--- config.mk ---
export PLATFORM = asap7
export DESIGN_NAME = fetch_pc_unit
export DESIGN_NICKNAME = d
export VERILOG_FILES = /design/src/rtl/fetch_pc_unit.sv
export SDC_FILE = /design/constraint.sdc
export NUM_CORES = 1
export LEC_CHECK = 0
export BUFFER_PORTS_ARGS = -buffer_cell BUFx2_ASAP7_75t_R
export CORE_MARGIN = 2
export CORE_UTILIZATION = 45
export CORNER = TC
export DETAILED_ROUTE_END_ITERATION = 8
export GPL_TIMING_DRIVEN = 0
export MAX_ROUTING_LAYER = M5
export PLACE_DENSITY = 0.66
export SYNTH_ARGS = -nofsm -noshare
export SYNTH_HDL_FRONTEND = slang
export SYNTH_SLANG_ARGS = --single-unit
--- constraint.sdc ---
# times in ps, capacitances in fF
create_clock -name clk -period 740 [get_ports clk]
set_input_delay 222 -clock clk [delete_from_list [all_inputs] [get_ports clk]]
set_output_delay 222 -clock clk [all_outputs]
set_load 2 [all_outputs]
--- src/rtl/fetch_pc_unit.sv ---
// Fetch PC unit: issues word-aligned instruction fetches, buffers one fetched
// instruction for decode and handles branch/jump redirects, including
// redirects that arrive while a fetch is still outstanding.
module fetch_pc_unit #(
   parameter logic [31:0] RESET_PC = 32'h0000_0000
) (
   input  logic        clk,
   input  logic        rst_n,
   input  logic        redirect_valid,
   input  logic [31:0] redirect_pc,
   output logic        imem_req,
   output logic [31:0] imem_addr,
   input  logic        imem_ack,
   input  logic [31:0] imem_rdata,
   output logic        if_valid,
   output logic [31:0] if_pc,
   output logic [31:0] if_instr,
   input  logic        id_ready
);

   typedef enum logic [1:0] {
      StReq,
      StDrain,
      StHold
   } state_e;

   state_e      state_q, state_d;
   logic        run_q;
   logic [31:0] pc_q, pc_d;
   logic [31:0] pend_q, pend_d;
   logic        if_valid_q, if_valid_d;
   logic [31:0] if_pc_q, if_pc_d;
   logic [31:0] if_instr_q, if_instr_d;

   logic [31:0] target;
   logic        ack;

   // Low two bits of a redirect target are dropped, not trusted.
   assign target = redirect_pc & 32'hFFFF_FFFC;

   // run_q holds the request low until the first clock edge after reset release.
   assign imem_req  = run_q & (state_q != StHold);
   assign imem_addr = pc_q;
   assign ack       = imem_req & imem_ack;

   assign if_valid = if_valid_q;
   assign if_pc    = if_pc_q;
   assign if_instr = if_instr_q;

   // State, PC and instruction buffer registers.
   always_ff @(posedge clk or negedge rst_n) begin
      if (!rst_n) begin
         state_q    <= StReq;
         run_q      <= 1'b0;
         pc_q       <= RESET_PC;
         pend_q     <= RESET_PC;
         if_valid_q <= 1'b0;
         if_pc_q    <= 32'h0;
         if_instr_q <= 32'h0;
      end else begin
         state_q    <= state_d;
         run_q      <= 1'b1;
         pc_q       <= pc_d;
         pend_q     <= pend_d;
         if_valid_q <= if_valid_d;
         if_pc_q    <= if_pc_d;
         if_instr_q <= if_instr_d;
      end
   end

   // Next-state logic; a redirect always beats an ack or a decode handshake.
   always_comb begin
      state_d    = state_q;
      pc_d       = pc_q;
      pend_d     = pend_q;
      if_valid_d = if_valid_q;
      if_pc_d    = if_pc_q;
      if_instr_d = if_instr_q;

      if (run_q) begin
         unique case (state_q)
            StReq: begin
               if (redirect_valid) begin
                  if (ack) begin
                     // In-flight data is stale; refetch from the target right away.
                     pc_d = target;
                  end else begin
                     // Address must stay stable until the memory acks.
                     pend_d  = target;
                     state_d = StDrain;
                  end
               end else if (ack) begin
                  if_instr_d = imem_rdata;
                  if_pc_d    = pc_q;
                  if_valid_d = 1'b1;
                  state_d    = StHold;
               end
            end
            StDrain: begin
               if (ack) begin
                  pc_d    = redirect_valid ? target : pend_q;
                  state_d = StReq;
               end else if (redirect_valid) begin
                  pend_d = target;
               end
            end
            StHold: begin
               if (redirect_valid) begin
                  if_valid_d = 1'b0;
                  pc_d       = target;
                  state_d    = StReq;
               end else if (id_ready) begin
                  if_valid_d = 1'b0;
                  pc_d       = pc_q + 32'd4;
                  state_d    = StReq;
               end
            end
            default: begin
               state_d = StReq;
            end
         endcase
      end
   end

endmodule

==> results by group, run 1 <==
Power and ir drop
  • Pint: about 0.56 mW
  • Logic gate share of total power: 0.372
  • Clock power frac: 0.252
  • Power Density: approximately 6500 nW/um^2
  • Leak pwr: just over 90 nW
  • Switching power of the nets: slightly above 0.3 mW
  • Sequential share of power: 0.376
  • Sw frac: 0.356
  • VDD IR-drop max: ~1900 uV

STA
  • Min Tclk post-route: between 500 and 600 ps
  • Worst Tran Pin Value: between 80 and 90 ps
  • Final Max Slew Viols: 0
  • Clock Skews: roughly 6.7 ps
  • Final Setup Violations: 0
  • Final worst-path cycle share: 0.724
  • Relative slew margins: 0.722
  • Final Hold Vio Count: 0
  • RSZ-0062 raised after global routing: no
  • Fin Setup TNS: 0 ps
  • Fmax: between 1.5 and 2 GHz

Clocking
  • CTS tree: done
  • Clock transition at path regs: 15 ps
  • Post-CTS Setup Repair Bufs: 0
  • # clock sinks: 132
  • Root buffer cell: BUFx4
  • Hold buffer count at CTS: 0
  • Clk buf depth: 2
  • H-tree Lvls: 4
  • CTS buffer count: 17
  • CTS resizes: 0
  • Worst skew pair latency: around 87 ps

Detailed routing
  • M3 wire length: 1.33 mm
  • Post-DR vias/cell: 7.00
  • Total wire length: between 2 and 3 mm
  • WL/cell: 2.37 um
  • DRC: 0
  • M4 wire length: 318 um
  • M2 Wirelength: 1.17 mm
  • Vias post-DR: 8536
  • TritonRoute pass-1 iters: 4
  • Detail Route Antenna Nets: 0
  • 1st-iter DRT viols: 285

Logic synthesis
  • Flop and latch count out of synthesis: 132
  • Sequential element share of the synthesized area: 0.469
  • Post-synth top area share: 0.469
  • Mapped Cells: between 700 and 800
  • Ys Warns: 1
  • Avg Cell Area, Syn: approximately 0.14 um^2
  • Post-synth cell types: 39
  • Synth top area cells: DFFASRHQNx1 47%, AO21x1 7.8%, INVx1 5.2%, OA21x2 4.7%, NOR2x1 4.0%
  • Post-Syn Area: between 100 and 150 um^2
  • Cell taking the most area after synthesis: DFFASRHQNx1

Floorplanning
  • Chip Width: just under 20 um
  • Die Y: ~19 um
  • Core box area: roughly 230 um^2
  • # rows: 56
  • I/O pin count: 167
  • Die area: roughly 380 um^2
  • Initial cell density of the core: 0.460

Final layout
  • Share of post-route cells with drive strength above 1: 0.344
  • Reg area: 50.0 um^2
  • Design area: 134 um^2
  • Final Core Density: 0.577
  • Fill count: around 1300
  • Layout net count: about 1200
  • Multi-input logic area: approximately 47 um^2
  • Most frequent cells in the layout: 211 x BUFx2, 133 x TIEHIx1, 132 x DFFASRHQNx1
  • Commonest non-fill, non-tap cell in the layout: BUFx2
  • Synth-to-Final Area Change: 25.3%
  • # diodes: 0

Global route
  • Gr ovfl total: 0
  • Largest net degree at the start of global routing: 58
  • Gr usage total: 0.119
  • First-pass GRT wire length: about 4.4 mm
  • Number of global-route vias before repair: 7440

Placed design
  • I/O Buffers: 163
  • Detail Placement HPWL: about 2.2 mm
  • Placed Area: 129 um^2
  • RD Place Congestion: 0.630

Critical path
  • Critical Path Max Stage Delay: 55 ps
  • Critical path arrival: around 310 ps
  • Worst path slowest cell: DFFASRHQNx1
  • WS Path Type: register to output pin
  • CP Capture Type: output pin
  • Crit path top cell by count: BUFx2
  • Largest fanout on the critical path: 10
  • Cells along the critical path: BUFx2 > INVx1 > BUFx2 > AND2x2 > NOR2x1 > BUFx2
  • Critical Path RT: approximately 520 ps
  • Startpoint type of the worst setup path: register

Hold path
  • Hold Crit Class: register to register

Run
  • Max-cap viol count: 0

Run status
  • Status: finished clean
[power by group through the flow]
stage	registers [mW]	logic (mW)	clock network [mW]
after detailed placement	0.329	0.321	0
final	0.325	0.321	0.217
after floorplan	0.320	0.217	0
after global placement	0.328	0.318	0
after CTS	0.325	0.323	0.219
after global routing	0.328	0.338	0.227
[Yosys cell counts, drive strengths merged]
cell,n
NAND2,43
AO221,19
OAI22,3
OR5,4
AOI211,2
NOR3,7
OR4,23
OA211,10
OR3,29
AO31,1
OA222,5
AOI22,4
AND3,12
OAI21,12
AO22,16
OR2,11
AOI221,2
AO211,1
DFFASRHQN,132
AND4,4
AO222,1
AO21,96
NOR2,49
AND5,3
TIEHI,1
OA21,49
BUF,57
AOI21,8
AND2,44
AO32,2
OA22,1
INV,128
[worst max-delay path: cells and delay by family (launching register included)]
family	cells	cell delay [ps]
simple gates	2	49
buf+inv	4	120
flops	1	55
[logic make-up after synthesis]
logic type             share of synthesized area
AOI/OAI and AO/OA                          0.238
and+or+nand+nor                            0.198
buffers and inverters                     0.0940
DFF                                        0.469
other                                   0.000410
[area by class of cell]
type                       count  share of cell area
tap                          112              0.0244
clock buffer                  22              0.0326
buffer                        57              0.0330
inverter                     128              0.0420
timing repair buffer         165              0.0956
tie                          133              0.0435
clock inverter                 9             0.00600
sequential                   132               0.374
multi-input combinational    461               0.349
[stage by stage]
step	setup WS, ps	instances	power (mW)	hold WS (ps)
CTS	203	1219	0.867	58.3
global placement	250	1186	0.647	58.7
floorplan	282	911	0.537	56.2
detailed placement	249	1188	0.650	58.1
global route	190	1219	0.893	60.1
finish	204	1219	0.863	58.1
[final timing paths]
kind / cells past startpoint / end / slack [ps] / from
setup / recovery: 6 / imem_req / 204 / state_q[1]
hold / removal: 1 / pend_q[0] / 58 / pend_q[0]
setup reg to reg: 6 / imem_addr[28] / 404 / imem_addr[10]
hold reg to reg: 1 / pend_q[0] / 58 / pend_q[0]
max in group asynchronous: 3 / pend_q[27] / 475 / rst_n
min in group asynchronous: 1 / if_instr[1] / 142 / rst_n
[metal layers]
layer	share of wire	vias to the layer above	track usage
M5	0.027	0	0.0208
M6	0	0	-
M7	0	-	-
M4	0.11	88	0.0317
M2	0.40	4709	0.226
M3	0.46	622	0.171
M1	-	3117	-
[sequential cells by signal (all words and copies together), names as in the netlist]
| signal | cells |
|---|---|
| if_instr | 32 |
| if_pc | 32 |
| imem_addr | 32 |
| pend_q | 32 |
| state_q | 2 |
| if_valid | 1 |
| run_q | 1 |
(Power assumes the default switching activity.)
==> run 2: changes to the inputs <==
- ABC_AREA: unset -> 1
- PLACE_DENSITY: 0.66 -> 0.68
- clock period: 740 -> 430 ps (I/O delays scaled with it)
==> results by group, run 2 <==
Logic synthesis
  • Primary FF master, synth: DFFASRHQNx1
  • Mapped Cells: about 840
  • Ys async rst share: 1.00
  • Post-synth top area share: 0.453
  • Flop and latch count out of synthesis: 132
  • Top-count cell post-synth: NOR2x1
  • Cell taking the most area after synthesis: DFFASRHQNx1
  • Post-synth cell types: 28
  • Post-Syn Area: around 110 um^2
  • Synth top cells by count: 161 x NOR2x1, 132 x DFFASRHQNx1, 129 x INVx1
  • Synth top area cells: DFFASRHQNx1 45%, NOR2x1 13%, AO21x1 9.4%, NAND2x1 5.3%, INVx1 5.1%
  • Sequential element share of the synthesized area: 0.453
  • Ys Warns: 1
  • Avg Cell Area, Syn: roughly 0.13 um^2

Critical path
  • Critical Path RT: about 300 ps
  • CP Capture Type: output pin
  • WS Path Type: register to output pin
  • Crit path top cell by count: NOR2x2
  • Worst R2R Setup Slack: around 70 ps
  • Cells along the critical path: INVx2 > NOR2x2 > NOR2x2 > BUFx2
  • Critical Path Max Stage Delay: about 81 ps
  • Largest fanout on the critical path: 9
  • Critical path arrival: 275 ps
  • Worst path slowest cell: DFFASRHQNx1
  • Startpoint type of the worst setup path: register

Placed design
  • Detail Placement HPWL: between 2 and 2.5 mm
  • I/O Buffers: roughly 160
  • Placed Area: approximately 130 um^2
  • RD Place Congestion: approximately 0.61
  • Placement Setup Slack: 26.1 ps

Final layout
  • Commonest non-fill, non-tap cell in the layout: BUFx2
  • Final Core Density: 0.572
  • # diodes: 0
  • Design area: ~140 um^2
  • Layout net count: 1224
  • Most frequent cells in the layout: 190 x BUFx2, 161 x NOR2x1, 133 x TIEHIx1
  • Synth-to-Final Area Change: 24.4%
  • Share of post-route cells with drive strength above 1: 0.247

Global route
  • Number of global-route vias before repair: roughly 7500
  • First-pass GRT wire length: a little over 4 mm
  • Largest net degree at the start of global routing: 58
  • Gr ovfl total: 0
  • Gr usage total: 0.109

Hold path
  • Hold Crit Class: primary input to asynchronous set/reset pin

STA
  • Fin Setup TNS: 0 ps
  • Final Max Slew Viols: 0
  • RSZ-0062 raised after global routing: no
  • Final worst-path cycle share: 0.939
  • Final setup margin: 26.1 ps
  • Clock Skews: approximately 5.7 ps
  • Worst Tran Pin Value: about 100 ps
  • Relative slew margins: 0.684
  • Min Tclk post-route: about 400 ps
  • Final Setup Violations: 0
  • Final Hold Vio Count: 0
  • Fmax: 2.48 GHz

Detailed routing
  • Post-DR vias/cell: roughly 6.5
  • Vias post-DR: slightly above 8000
  • TritonRoute pass-1 iters: 4
  • Detail Route Antenna Nets: 0
  • 1st-iter DRT viols: 142
  • Total wire length: around 2.7 mm
  • WL/cell: around 2.1 um
  • DRC: 0

Clocking
  • Root buffer cell: BUFx4
  • CTS buffer count: 17
  • Clock transition at path regs: between 15 and 20 ps
  • Clk buf depth: 2
  • CTS tree: done
  • H-tree Lvls: 4
  • Hold buffer count at CTS: 0
  • Post-CTS Setup Repair Bufs: 0
  • # clock sinks: ~130
  • CTS resizes: 0
  • Worst skew pair latency: between 80 and 90 ps

Floorplanning
  • Core box area: about 240 um^2
  • Initial cell density of the core: 0.460
  • Die area: 387 um^2
  • Chip Width: between 15 and 20 um
  • # rows: 57
  • Die Y: between 15 and 20 um
  • I/O pin count: 167

Power and ir drop
  • VDD IR-drop max: between 4000 and 5000 uV
  • Logic gate share of total power: 0.478
  • Sw frac: 0.404
  • Sequential share of power: 0.354
  • PnR Total Power: 2.15 mW
  • Pint: about 1.3 mW
  • Clock power frac: 0.168
  • Switching power of the nets: around 0.87 mW
  • Power Density: about 16000 nW/um^2
  • Leak pwr: around 90 nW

Run status
  • Status: finished clean

Run
  • Max-cap viol count: 0
## run 2: critical path: cells and delay by family, from the launching register on
kind                   cells  cell delay [ps]
DFF                        1               81
buffers and inverters      2               54
and+or+nand+nor            2               55
## run 2: cells by family (layout without fill, tap and decap cells)
family	after synthesis	count (layout)	share of synthesized area
AND/OR/NAND/NOR	290	290	0.235
AO/OA/AOI/OAI	241	241	0.226
buffers and inverters	174	371	0.0844
flip-flops	132	132	0.453
other	1	133	0.000396
XOR/XNOR	1	1	0.00145
## run 2: through the flow
stage / hold slack (ps) / instances
5_1_grt: 52.8 / 1282
3_5_place_dp: 59.9 / 1250
4_1_cts: 55.4 / 1282
2_1_floorplan: 56.8 / 971
6_report: 55.5 / 1282
3_3_place_gp: 59.9 / 1248
## run 2: metal layers
metal | vias up | global-route usage | share of wire | wire [um]
M1 | 3172 | - | - | -
M2 | 4512 | 0.199 | 0.41 | 1100
M3 | 483 | 0.160 | 0.46 | 1240
M4 | 105 | 0.0232 | 0.091 | 246
M5 | 0 | 0.0263 | 0.043 | 116
M6 | 0 | - | 0 | 0
M7 | - | - | 0 | 0
## run 2: worst paths after layout
| check | cells past startpoint | to | from |
|---|---|---|---|
| hold / removal | 1 | pend_q[23] | rst_n |
| hold reg to reg | 1 | pend_q[1] | pend_q[1] |
| setup / recovery | 4 | imem_req | state_q[0] |
| max in group asynchronous | 2 | if_instr[16] | rst_n |
| setup reg to reg | 10 | imem_addr[10] | state_q[0] |
| min in group clk | 1 | pend_q[1] | pend_q[1] |
## run 2: area by class of cell
cell class                 count  area (um^2)
multi-input combinational    532         51.1
clock inverter                10        0.875
tap                          114         3.32
timing repair buffer         165         12.8
clock buffer                  22         4.17
buffer                        42         3.51
inverter                     132         5.82
sequential                   132         50.0
fill                        1439          103
tie                          133         5.82
## run 2: power groups by stage
stage	sequential [mW]	combinational [mW]	clock (mW)
floorplan	0.752	0.770	0
global placement	0.769	1.02	0
detailed placement	0.771	1.03	0
CTS	0.763	1.04	0.367
global route	0.774	1.09	0.379
finish	0.763	1.03	0.363
